File: config.mk
export PLATFORM = asap7
export DESIGN_NAME = lime_io_port
export DESIGN_NICKNAME = d
export VERILOG_FILES = /design/src/rtl/lime_io_pkg.sv /design/src/rtl/lime_sync_fifo.sv /design/src/rtl/lime_io_port.sv
export SDC_FILE = /design/constraint.sdc
export NUM_CORES = 1
export LEC_CHECK = 0
export ABC_AREA = 0
export BUFFER_PORTS_ARGS = -buffer_cell BUFx4_ASAP7_75t_R
export CAP_MARGIN = 10
export CORE_ASPECT_RATIO = 2
export CORE_MARGIN = 2.5
export CORE_UTILIZATION = 45
export CORNER = TC
export CTS_CLUSTER_SIZE = 24
export DETAILED_ROUTE_END_ITERATION = 12
export SYNTH_ARGS = -nofsm -noshare
export SYNTH_HDL_FRONTEND = slang
export SYNTH_SLANG_ARGS = --single-unit
File: constraint.sdc
# times in ps, capacitances in fF
create_clock -name CLK -period 440 [get_ports CLK]
set_input_delay 88 -clock CLK [delete_from_list [all_inputs] [get_ports CLK]]
set_output_delay 88 -clock CLK [all_outputs]
set_load 2 [all_outputs]
File: src/rtl/lime_io_pkg.sv
// Shared constants and types for the Lime host-side I/O port.
package lime_io_pkg;

  localparam int WORD_W          = 16;
  localparam int IN_DEPTH_DEF    = 4;
  localparam int OUT_DEPTH_DEF   = 8;
  localparam int HOLD_CYCLES_DEF = 4;
  localparam int TS_W_DEF        = 16;

  // Ingress presenter: either waiting for a word or holding one on main_input.
  typedef enum logic [0:0] {
    PRES_IDLE = 1'b0,
    PRES_HOLD = 1'b1
  } pres_state_e;

  // Egress entry at the default timestamp width; stamp sits in the upper bits.
  typedef struct packed {
    logic [TS_W_DEF-1:0] stamp;
    logic [WORD_W-1:0]   data;
  } egr_entry_t;

endpackage

File: src/rtl/lime_sync_fifo.sv
// Show-ahead synchronous FIFO. A push while full is taken only when a pop
// frees the head slot at the same edge; a pop while empty is ignored.
module lime_sync_fifo #(
  parameter int WIDTH = 16,
  parameter int DEPTH = 4
) (
  input  logic             clk,
  input  logic             rst,
  input  logic             push,
  input  logic [WIDTH-1:0] din,
  input  logic             pop,
  output logic             full,
  output logic             empty,
  output logic [WIDTH-1:0] head
);

  localparam int AW = $clog2(DEPTH);

  logic [AW:0]      wr_ptr_q, wr_ptr_d;
  logic [AW:0]      rd_ptr_q, rd_ptr_d;
  logic [WIDTH-1:0] mem_q [DEPTH];
  logic [WIDTH-1:0] mem_d [DEPTH];
  logic             do_push;
  logic             do_pop;

  // Pointers carry one extra wrap bit so full and empty are distinguishable.
  assign empty   = (wr_ptr_q == rd_ptr_q);
  assign full    = (wr_ptr_q[AW] != rd_ptr_q[AW]) &&
                   (wr_ptr_q[AW-1:0] == rd_ptr_q[AW-1:0]);
  assign do_pop  = pop & ~empty;
  assign do_push = push & (~full | do_pop);
  assign head    = mem_q[rd_ptr_q[AW-1:0]];

  // Next pointer and storage values for this edge's push/pop.
  always_comb begin
    mem_d    = mem_q;
    wr_ptr_d = wr_ptr_q;
    rd_ptr_d = rd_ptr_q;
    if (do_push) begin
      mem_d[wr_ptr_q[AW-1:0]] = din;
      wr_ptr_d                = wr_ptr_q + (AW+1)'(1);
    end else begin
      wr_ptr_d = wr_ptr_q;
    end
    if (do_pop) begin
      rd_ptr_d = rd_ptr_q + (AW+1)'(1);
    end else begin
      rd_ptr_d = rd_ptr_q;
    end
  end

  // Pointer registers; reset flushes the queue.
  always_ff @(posedge clk) begin
    if (rst) begin
      wr_ptr_q <= '0;
      rd_ptr_q <= '0;
    end else begin
      wr_ptr_q <= wr_ptr_d;
      rd_ptr_q <= rd_ptr_d;
    end
  end

  // Storage array; contents are meaningless while empty, so it is not reset.
  always_ff @(posedge clk) begin
    mem_q <= mem_d;
  end

endmodule

File: src/rtl/lime_io_port.sv
// Host-side I/O partner of the Lime core: paces host words onto main_input
// and logs every change of main_output with a cycle timestamp.
module lime_io_port
  import lime_io_pkg::*;
#(
  parameter int IN_DEPTH    = IN_DEPTH_DEF,
  parameter int OUT_DEPTH   = OUT_DEPTH_DEF,
  parameter int HOLD_CYCLES = HOLD_CYCLES_DEF,
  parameter int TS_W        = TS_W_DEF
) (
  input  logic              CLK,
  input  logic              Reset,
  input  logic [WORD_W-1:0] main_output,
  output logic [WORD_W-1:0] main_input,
  input  logic              host_in_valid,
  output logic              host_in_ready,
  input  logic [WORD_W-1:0] host_in_data,
  output logic              host_out_valid,
  input  logic              host_out_ready,
  output logic [WORD_W-1:0] host_out_data,
  output logic [TS_W-1:0]   host_out_stamp,
  output logic              overflow,
  input  logic              clear_overflow
);

  localparam int CNT_W = (HOLD_CYCLES > 1) ? $clog2(HOLD_CYCLES) : 1;
  localparam logic [CNT_W-1:0] HOLD_LOAD = CNT_W'(HOLD_CYCLES - 1);

  // Same layout as egr_entry_t, but sized by this instance's TS_W.
  typedef struct packed {
    logic [TS_W-1:0]   stamp;
    logic [WORD_W-1:0] data;
  } egr_slot_t;

  // Ingress FIFO and presenter
  logic              in_push;
  logic              in_pop;
  logic              in_full;
  logic              in_empty;
  logic [WORD_W-1:0] in_head;

  pres_state_e       state_q, state_d;
  logic [CNT_W-1:0]  count_q, count_d;
  logic [WORD_W-1:0] main_input_q, main_input_d;

  // Egress path
  logic [TS_W-1:0]   stamp_q, stamp_d;
  logic [WORD_W-1:0] prev_out_q, prev_out_d;
  logic              overflow_q, overflow_d;
  logic              change;
  logic              out_pop;
  logic              out_full;
  logic              out_empty;
  logic              drop;
  egr_slot_t         out_entry;
  egr_slot_t         out_head;

  assign host_in_ready = ~in_full;
  assign in_push       = host_in_valid & ~in_full;

  lime_sync_fifo #(
    .WIDTH (WORD_W),
    .DEPTH (IN_DEPTH)
  ) u_in_fifo (
    .clk   (CLK),
    .rst   (Reset),
    .push  (in_push),
    .din   (host_in_data),
    .pop   (in_pop),
    .full  (in_full),
    .empty (in_empty),
    .head  (in_head)
  );

  // Presenter: take a word when idle, then keep it up for HOLD_CYCLES edges.
  always_comb begin
    state_d      = state_q;
    count_d      = count_q;
    main_input_d = main_input_q;
    in_pop       = 1'b0;
    case (state_q)
      PRES_IDLE: begin
        if (!in_empty) begin
          in_pop       = 1'b1;
          main_input_d = in_head;
          count_d      = HOLD_LOAD;
          state_d      = (HOLD_CYCLES == 1) ? PRES_IDLE : PRES_HOLD;
        end else begin
          state_d = PRES_IDLE;
        end
      end
      PRES_HOLD: begin
        // Leaving on the edge that brings the count to zero makes the word's
        // total time on main_input exactly HOLD_CYCLES.
        if (count_q <= CNT_W'(1)) begin
          count_d = '0;
          state_d = PRES_IDLE;
        end else begin
          count_d = count_q - CNT_W'(1);
        end
      end
      default: begin
        count_d = '0;
        state_d = PRES_IDLE;
      end
    endcase
  end

  // Change detector, free-running stamp and sticky overflow (set beats clear).
  always_comb begin
    stamp_d    = stamp_q + TS_W'(1);
    prev_out_d = main_output;
    change     = (main_output != prev_out_q);
    out_pop    = ~out_empty & host_out_ready;
    drop       = change & out_full & ~out_pop;
    out_entry  = '{stamp: stamp_q, data: main_output};
    if (drop) begin
      overflow_d = 1'b1;
    end else if (clear_overflow) begin
      overflow_d = 1'b0;
    end else begin
      overflow_d = overflow_q;
    end
  end

  lime_sync_fifo #(
    .WIDTH ($bits(egr_slot_t)),
    .DEPTH (OUT_DEPTH)
  ) u_out_fifo (
    .clk   (CLK),
    .rst   (Reset),
    .push  (change),
    .din   (out_entry),
    .pop   (out_pop),
    .full  (out_full),
    .empty (out_empty),
    .head  (out_head)
  );

  // Top-level state registers with synchronous reset.
  always_ff @(posedge CLK) begin
    if (Reset) begin
      state_q      <= PRES_IDLE;
      count_q      <= '0;
      main_input_q <= '0;
      stamp_q      <= '0;
      prev_out_q   <= '0;
      overflow_q   <= 1'b0;
    end else begin
      state_q      <= state_d;
      count_q      <= count_d;
      main_input_q <= main_input_d;
      stamp_q      <= stamp_d;
      prev_out_q   <= prev_out_d;
      overflow_q   <= overflow_d;
    end
  end

  assign main_input     = main_input_q;
  assign host_out_valid = ~out_empty;
  assign host_out_data  = out_head.data;
  assign host_out_stamp = out_head.stamp;
  assign overflow       = overflow_q;

endmodule

==> results.toml, run 1 <==
[sta]
worst_hold_slack_ps = 21.2
final.min_clock_period_ps = 454
worst_pin_slew_ps = 203
drv_slew = 0
max_freq_mhz = 2200
rsz0062_at_grt = "yes"
hold_viol_final = 0
clock_skew_ps = 9.81
max_slew_margin = 0.366
report.final.setup_viol = 28
setup_ws_ps = -14.2
period_share = 1.03

[yosys]
synth_seq_area_share = 0.438
async_reset_ff_frac = 0
synth_most_common_cell = "DFFHQNx1"
ys_warn_count = 1
synth_area_leader_cell = "DFFHQNx1"
synth_cells = 2010
syn_nets = 2047
ys.flop_type = "DFFHQNx1"
ys_top_cells_by_count = "386 x DFFHQNx1, 230 x AO21x1, 214 x NAND2x1"
synth_cell_types = 27
ys_ff_latch = 386
synth_area_per_cell_um2 = 0.128
yosysTopAreaCellShare = 0.438
netlist_area_um2 = 257
netlist_top_cells_area = "DFFHQNx1 44%, AO21x1 7.8%, NAND2x1 7.3%"

[finish]
areaGrowthSynthToFinish_pct = 10.4
fill_cells = 2888
final_util = 0.503
final_cell_area_um2 = 284
insertedDiodeCount = 0
nNetsFinal = 2084
drive_gt1_frac = 0.342

[floorplanning]
die_h_um = 38.8
io_pins = 88
dieArea_um2 = 850
start_util = 0.456
core_area_um2 = 564
rows = 124
die_x_um = 21.9

[global_route]
first_global_vias = 15060
grt_max_degree = 67
grt_overflow = 0
grt_usage = 0.0803
grt_pass1_wl_um = 8670
grt_use_m2 = 0.157
use_m3 = 0.195
grt_use_m4 = 0.0192
busiest_layer = "M3"

[power_and_ir_drop]
power.total_uw = 3840
ir_worst_vdd_mv = 3.99
power.leakage_uw = 0.263
power_density_mw_per_mm2 = 13500

[clock_tree]
clock_latency_ps = 92
htreeDepth = 1
cts_buffers = 20
ctsRootBufferMaster = "BUFx8"
cts_tree = "built"
cts_num_sinks = 386
cts_buffer_depth = 3
path_clk_slew_ps = 18

[worst_setup_path]
worstPathRequired_ps = 352
r2r-start = "u_out_fifo.rd_ptr_q[0]"
start_kind = "flip-flop"
cp-end-kind = "output pin"
cp_max_fo = 7
crit_slowest_cell = "DFFHQNx3"
r2r_end = "u_out_fifo.mem_q[15]"
cpPeakStageDelay_ps = 81
worstSetupPathType = "flip-flop to output pin"
rr_worst_depth = 9
cp_cell_sequence = "BUFx12f -> BUFx16f -> NAND2x1 -> OA211x2 -> AO21x1 -> OA21x2 -> BUFx6f"
r2r_slack_ps = 7
arrival_ps = 366

[detailed_routing]
final_antenna_net_count = 0
dr.pass1.iters = 3
wl_per_cell_um = 2.59
drt-total-wl_um = 5960
vias = 16563
drtIter0Drc = 286
drc = 0
vias_per_cell = 7.18

[hold_path]
whs_endpoint = "count_q[0]"
hold_start = "Reset"
hold_class = "input pin to flip-flop"
min_path_cells = 2

[run_status]
violations = "negative setup slack"
status = "complete, but fails checks"

[flow_run]
maxCapViolations = 0

[placement]
numPortBuffers = 87
dpl_worst_slack_ps = 29.1
placed_area_um2 = 267
dp_hpwl_um = 3920
place.gp.congestion = 0.542
cells by family (layout without fill, tap and decap cells):
kind of cell / count (synthesis) / count (layout) / share of synthesized area
and+or+nand+nor: 664 / 664 / 0.229
AOI/OAI and AO/OA: 577 / 577 / 0.230
DFF: 386 / 386 / 0.438
buffers and inverters: 347 / 395 / 0.0812
xor gates and xnor gates: 36 / 36 / 0.0224
worst max-delay path, delay by kind of cell (launching register included):
family                 cells  cell delay [ps]
buffers and inverters      3               75
AOI/OAI and AO/OA          3               94
and+or+nand+nor            1               11
DFF                        1               81
placed cells by master (no fill, tap or decap):
cell / n
DFFHQNx1: 383
AO21x1: 229
NAND2x1: 209
AND2x2: 188
INVx1: 171
OA211x2: 128
NOR2x1: 128
AOI21x1: 103
OA21x2: 92
BUFx4: 63
OR3x1: 62
BUFx6f: 49
BUFx3: 47
AND3x1: 33
XOR2x2: 29
BUFx16f: 24
OR2x2: 22
OAI21x1: 22
BUFx12f: 14
BUFx4f: 10
OR4x1: 8
XNOR2x2: 7
NAND2x2: 5
BUFx2: 5
AND4x1: 4
BUFx8: 4
INVx2: 2
AND5x2: 2
AO21x2: 2
BUFx10: 2
DFFHQNx3: 2
INVx6: 1
INVx3: 1
AND5x1: 1
OR5x1: 1
AND2x4: 1
AO22x1: 1
INVx5: 1
BUFx24: 1
DFFHQNx2: 1
per-layer routing:
layer / vias to the layer above / wire length (um)
M1: 6603 / -
M3: 637 / 3370
M4: 63 / 426
M6: 0 / 0
M7: - / 0
M2: 9260 / 2090
M5: 0 / 71
state kept, by name, summed over array words and instances (netlist names):
register,count
state_q,1
count_q,2
u_out_fifo.wr_ptr_q,4
u_in_fifo.wr_ptr_q,3
main_input,16
prev_out_q,16
u_out_fifo.mem_q,256
stamp_q,16
overflow,1
u_out_fifo.rd_ptr_q,4
u_in_fifo.rd_ptr_q,3
u_in_fifo.mem_q,64
what timing repair did:
| item | CTS | global route |
|---|---|---|
| endpoints found under the setup margin | 32 | 33 |
| cloned | 8 | 7 |
| hold buffers | 0 | 0 |
| gates resized for setup | 71 | 45 |
| hold endpoints to repair | 0 | 0 |
| pin swaps | 19 | 33 |
| setup buffers | 13 | 7 |
per-stage QoR:
step / cells / setup TNS (ps)
6_report: 2306 / -160
3_3_place_gp: 2239 / 0
3_5_place_dp: 2239 / 0
4_1_cts: 2293 / -168
5_1_grt: 2306 / -463
2_1_floorplan: 2010 / 0
worst max-delay path by stage:
stage                                start                   end  slack [ps]
floorplan                   main_output[2]  u_out_fifo.mem_q[85]          72
global placement           main_output[10]  u_out_fifo.mem_q[16]          31
finish              u_out_fifo.rd_ptr_q[1]     host_out_data[14]         -14
global route        u_out_fifo.rd_ptr_q[0]     host_out_data[13]         -21
CTS                 u_out_fifo.rd_ptr_q[0]      host_out_data[5]         -13
detailed placement         main_output[10]  u_out_fifo.mem_q[16]          29
cell type report:
| type | count | area [um2] | area share |
|---|---|---|---|
| sequential | 386 | 113 | 0.397 |
| clock buffer | 32 | 7.36 | 0.0259 |
| timing repair buffer | 187 | 24.8 | 0.0872 |
| tap | 248 | 7.23 | 0.0255 |
| clock inverter | 1 | 0.102 | 0.000359 |
| multi-input combinational | 1277 | 124 | 0.437 |
| inverter | 175 | 7.79 | 0.0274 |
report_power, final:
part           internal (uW)  total [uW]  switching, uW
combinational            757        1340            586
clock                    341         693            351
sequential              1600        1810            210
total                   2690        3840           1150
(Power assumes the default switching activity.)
==> run 2: changes to the inputs <==
--- a/config.mk
+++ b/config.mk
@@ -14,6 +14,7 @@
 export CORNER = TC
 export CTS_CLUSTER_SIZE = 24
 export DETAILED_ROUTE_END_ITERATION = 12
+export SKIP_CTS_REPAIR_TIMING = 1
 export SYNTH_ARGS = -nofsm -noshare
 export SYNTH_HDL_FRONTEND = slang
 export SYNTH_SLANG_ARGS = --single-unit
==> constraint.sdc (replaced) <==
# times in ps, capacitances in fF
create_clock -name CLK -period 550 [get_ports CLK]
set_input_delay 110 -clock CLK [delete_from_list [all_inputs] [get_ports CLK]]
set_output_delay 110 -clock CLK [all_outputs]
set_load 2 [all_outputs]
==> results.toml, run 2 (synthesis results as in run 1) <==
[run_status]
status = "complete, no violations"

[sta]
max_freq_mhz = 1850
drv_slew = 0
clock_skew_ps = 10.7
rsz0062_at_grt = "no"
final.min_clock_period_ps = 541
worst_pin_slew_ps = 200
max_slew_margin = 0.377
hold_viol_final = 0
report.final.setup_viol = 0
period_share = 0.983

[clock_tree]
ctsRootBufferMaster = "BUFx8"
cts_num_sinks = 386
cts_buffers = 20
path_clk_slew_ps = 18
htreeDepth = 1
cts_tree = "built"
clock_latency_ps = 93
cts_buffer_depth = 3

[worst_setup_path]
arrival_ps = 431
start_kind = "flip-flop"
worst-path-buf-inv = 2
cp_cell_sequence = "BUFx6f -> NAND2x1 -> OA211x2 -> OR3x1 -> OA21x2 -> BUFx4"
crit_slowest_cell = "DFFHQNx3"
cp_max_fo = 53
cpPeakStageDelay_ps = 97
worstSetupPathType = "flip-flop to output pin"
worstPathRequired_ps = 440
critPathTopFamily = "flip-flops"
cp-end-kind = "output pin"

[placement]
numPortBuffers = 87
dp_hpwl_um = 4080
place.gp.congestion = 0.561

[global_route]
grt_overflow = 0
busiest_layer = "M3"
grt_max_degree = 70
grt_use_m4 = 0.0202
use_m3 = 0.192
grt_usage = 0.0805
grt_use_m2 = 0.156
first_global_vias = 15074
grt_pass1_wl_um = 8710

[detailed_routing]
wl_m3_um = 3290
wl_per_cell_um = 2.60
drt-total-wl_um = 5860
dr.pass1.iters = 6
wl_m2_um = 2060
drc = 0
drtIter0Drc = 426
wl_m4_um = 385
final_antenna_net_count = 0
vias = 16339
vias_per_cell = 7.25

[flow_run]
maxCapViolations = 0

[finish]
reg.largest.list = "u_out_fifo.mem_q x256, u_in_fifo.mem_q x64"
final_util = 0.484
nNetsFinal = 2034
largest_reg_flops = 256
regMostFlops = "u_out_fifo.mem_q"
final_common_cell = "DFFHQNx1"
insertedDiodeCount = 0
mostFrequentLayoutCells = "383 x DFFHQNx1, 229 x AO21x1, 214 x NAND2x1, 188 x AND2x2, 172 x INVx1"
areaGrowthSynthToFinish_pct = 6.04
fill_cells = 2910
drive_gt1_frac = 0.322

[floorplanning]
die_x_um = 21.9
core_area_um2 = 564
io_pins = 88
rows = 124
dieArea_um2 = 850
die_h_um = 38.8
start_util = 0.456

[hold_path]
hold_class = "input pin to flip-flop"

[power_and_ir_drop]
power_density_mw_per_mm2 = 11100
power.total_uw = 3020
ir_worst_vdd_mv = 3.04
power.leakage_uw = 0.237
[run 2: cell count changes in the layout (fill, tap and decap cells not counted), moves of 5 or more]
cell / delta
BUFx6f: -36
BUFx16f: -6
BUFx3: -10
NAND2x1: +5
BUFx4: +24
BUFx4f: -7
NAND2x2: -5
BUFx12f: -14
[run 2: metal layers]
metal  share of wire  vias to the layer above
M1                 -                     6502
M2              0.35                     9192
M3              0.56                      583
M4             0.066                       62
M5             0.022                        0
M6                 0                        0
M7                 0                        -
[run 2: final cells by class]
class / count / area (um2) / share of cell area
clock buffer: 30 / 7.22 / 0.0265
clock inverter: 2 / 0.175 / 0.000641
inverter: 175 / 7.71 / 0.0283
multi-input combinational: 1277 / 124 / 0.454
sequential: 386 / 113 / 0.413
tap: 248 / 7.23 / 0.0265
timing repair buffer: 137 / 14.0 / 0.0514
[run 2: power by group]
part,switching (uW),internal (uW),total (uW),leakage [uW]
logic,456,557,1010,0.137
registers,173,1280,1450,0.0883
clock network,281,271,552,0.0112
[run 2: path summary, 6_finish.rpt]
path,start,to,slack [ps],depth (start not counted)
setup / recovery,u_out_fifo.rd_ptr_q[0],host_out_data[13],9,6
hold / removal,Reset,count_q[0],41,2
setup reg to reg,u_out_fifo.rd_ptr_q[0],u_out_fifo.mem_q[182],113,7
hold reg to reg,u_out_fifo.mem_q[57],u_out_fifo.mem_q[57],51,1
[run 2: worst register-to-register path, stage by stage, from the launching register on]
cell and delay (ps):
DFFHQNx3 97, BUFx6f 36, XNOR2x2 32, AND5x1 70
OR4x1 39, AO21x1 79, BUFx3 59, AOI21x1 15
[run 2: metrics by stage]
step | setup WS [ps] | hold slack [ps] | TNS [ps] | cell area [um2] | cells
2_1_floorplan | 160 | 50.0 | 0 | 257 | 2010
3_3_place_gp | 92.6 | 51.1 | 0 | 265 | 2219
3_5_place_dp | 91.1 | 51.6 | 0 | 265 | 2219
4_1_cts | -10.8 | 34.8 | -44.9 | 272 | 2251
5_1_grt | 7.22 | 35.3 | 0 | 273 | 2255
6_report | 9.40 | 41.2 | 0 | 273 | 2255
==> run 3: changes to the inputs <==
--- a/config.mk
+++ b/config.mk
@@ -6,6 +6,7 @@
 export NUM_CORES = 1
 export LEC_CHECK = 0
 export ABC_AREA = 0
+export ABC_CLOCK_PERIOD_IN_PS = 550
 export BUFFER_PORTS_ARGS = -buffer_cell BUFx4_ASAP7_75t_R
 export CAP_MARGIN = 10
 export CORE_ASPECT_RATIO = 2
@@ -17,4 +18,6 @@
 export SKIP_CTS_REPAIR_TIMING = 1
 export SYNTH_ARGS = -nofsm -noshare
 export SYNTH_HDL_FRONTEND = slang
+export SYNTH_HIERARCHICAL = 1
+export SYNTH_MINIMUM_KEEP_SIZE = 0
 export SYNTH_SLANG_ARGS = --single-unit
==> results.toml, run 3 <==
[floorplanning]
rows = 126
start_util = 0.457
io_pins = 88
core_area_um2 = 584
die_x_um = 22.2
dieArea_um2 = 876
die_h_um = 39.4

[finish]
drive_gt1_frac = 0.225
nNetsFinal = 2249
areaGrowthSynthToFinish_pct = 5.39
insertedDiodeCount = 0
regMostFlops = "u_out_fifo/mem_q"
final_common_cell = "DFFHQNx1"
reg.largest.list = "u_out_fifo/mem_q x256, u_in_fifo/mem_q x64"
mostFrequentLayoutCells = "383 x DFFHQNx1, 375 x INVx1, 344 x AO21x1, 327 x AND3x1, 130 x OA211x2"
largest_reg_flops = 256

[hold_path]
hold_start = "Reset"
min_path_cells = 2
hold_class = "input pin to flip-flop"
whs_endpoint = "u_in_fifo/wr_ptr_q[1]"

[worst_setup_path]
worstSetupPathType = "flip-flop to output pin"
cp_cell_sequence = "BUFx3 -> BUFx16f -> OA211x2 -> OR3x1 -> OA21x2 -> BUFx4"
rr_worst_depth = 11
arrival_ps = 443
cpPeakStageDelay_ps = 85
crit_slowest_cell = "OA211x2"
cp_max_fo = 75
cp-end-kind = "output pin"
r2r-start = "u_out_fifo/rd_ptr_q[0]"
start_kind = "flip-flop"
r2r_end = "u_out_fifo/mem_q[199]"
worstPathRequired_ps = 440
crit_start = "u_out_fifo/rd_ptr_q[0]"
r2r_slack_ps = 1

[placement]
dp_hpwl_um = 4160
dpl_worst_slack_ps = 40.1
place.gp.congestion = 0.556
numPortBuffers = 87

[detailed_routing]
final_antenna_net_count = 0
drt-total-wl_um = 6580
wl_per_cell_um = 2.66
drc = 0
vias_per_cell = 7.49
drtIter0Drc = 456
vias = 18529
dr.pass1.iters = 4

[sta]
setup_ws_ps = -3.04
drv_slew = 0
max_freq_mhz = 1810
report.final.setup_viol = 2
final.min_clock_period_ps = 553
clock_skew_ps = 9.16
period_share = 1.01
rsz0062_at_grt = "yes"
hold_viol_final = 0
worst_pin_slew_ps = 238
max_slew_margin = 0.258

[yosys]
synth_cell_types = 33
synth_most_common_cell = "DFFHQNx1"
synth_area_leader_cell = "DFFHQNx1"
synth_cells = 2223
ys.flop_type = "DFFHQNx1"
netlist_area_um2 = 267
synth_area_per_cell_um2 = 0.120
async_reset_ff_frac = 0
ys_ff_latch = 386
synth_seq_area_share = 0.422
ys_warn_count = 34
netlist_top_cells_area = "DFFHQNx1 42%, AO21x1 11%, AND3x1 11%"
ys_top_cells_by_count = "386 x DFFHQNx1, 378 x INVx1, 344 x AO21x1"
yosysTopAreaCellShare = 0.422
syn_nets = 2260

[power_and_ir_drop]
power_density_mw_per_mm2 = 8570
ir_worst_vdd_mv = 2.81
power.leakage_uw = 0.268
power.total_uw = 2410

[clock_tree]
path_clk_slew_ps = 20
cts_buffers = 20
cts_buffer_depth = 3
cts_tree = "built"
clock_latency_ps = 92
htreeDepth = 1
ctsRootBufferMaster = "BUFx8"
cts_num_sinks = 386

[flow_run]
maxCapViolations = 0

[global_route]
first_global_vias = 16924
grt_usage = 0.0863
grt_overflow = 0
grt_pass1_wl_um = 9560
grt_max_degree = 152

[run_status]
violations = "negative setup slack"
status = "complete, but fails checks"
==> run 3: cell types whose count changed after synthesis, moves of 19 or more <==
cell,change
AND3x1,+294
INVx1,+203
AND2x2,-163
AO21x1,+114
AOI21x1,-100
NAND2x1,-88
NOR2x1,-72
AO21x2,+66
OA21x2,-41
XOR2x2,-21
BUFx2,-20
XNOR2x2,+19
==> run 3: routing by layer <==
layer | GRT usage | share of wire | wire length [um] | vias up
M1 | - | - | - | 7299
M2 | 0.166 | 0.33 | 2180 | 10282
M3 | 0.209 | 0.57 | 3760 | 878
M4 | 0.0199 | 0.079 | 520 | 70
M5 | 0.0144 | 0.019 | 127 | 0
M6 | 0 | 0 | 0 | 0
M7 | 0 | 0 | 0 | -
==> run 3: logic make-up after synthesis <==
kind of cell | Yosys count | share of synthesized area
AO/OA/AOI/OAI | 605 | 0.222
AND/OR/NAND/NOR | 648 | 0.216
XOR/XNOR | 35 | 0.0211
flip-flops | 386 | 0.422
buffers and inverters | 549 | 0.119
==> run 3: layout make-up <==
class | instances | area [um2]
fill | 3038 | 303
clock buffer | 29 | 7.06
inverter | 378 | 16.6
clock inverter | 2 | 0.190
tap | 252 | 7.35
timing repair buffer | 138 | 15.0
multi-input combinational | 1288 | 122
sequential | 386 | 113
==> run 3: power by group <==
| group | internal [uW] | total, uW | switching (uW) |
|---|---|---|---|
| clock | 267 | 550 | 283 |
| combinational | 356 | 685 | 329 |
| sequential | 1100 | 1170 | 74.1 |
==> run 3: critical path: cells and delay by family, from the launching register on <==
| kind | cells | cell delay (ps) |
|---|---|---|
| and+or+nand+nor | 1 | 33 |
| DFF | 1 | 76 |
| AOI/OAI and AO/OA | 2 | 106 |
| buffers and inverters | 3 | 85 |
==> run 3: worst max-delay path by stage <==
| stage | slack [ps] | end |
|---|---|---|
| finish | -3 | host_out_data[1] |
| detailed placement | 40 | host_out_stamp[0] |
| global placement | 53 | u_out_fifo/wr_ptr_q[2] |
| CTS | -58 | host_out_stamp[0] |
| global route | -12 | host_out_data[4] |
| floorplan | 136 | u_out_fifo/mem_q[100] |
==> run 3: stage by stage <==
stage / instance area, um2 / std cells / TNS (ps) / util / hold slack (ps)
6_report: 281 / 2473 / -3.80 / 0.481 / 48.1
3_5_place_dp: 273 / 2439 / 0 / 0.467 / 64.8
2_1_floorplan: 267 / 2223 / 0 / - / 63.6
3_3_place_gp: 273 / 2439 / 0 / 0.467 / 64.9
4_1_cts: 280 / 2470 / -1467 / 0.479 / 43.1
5_1_grt: 281 / 2473 / -153 / 0.481 / 43.3
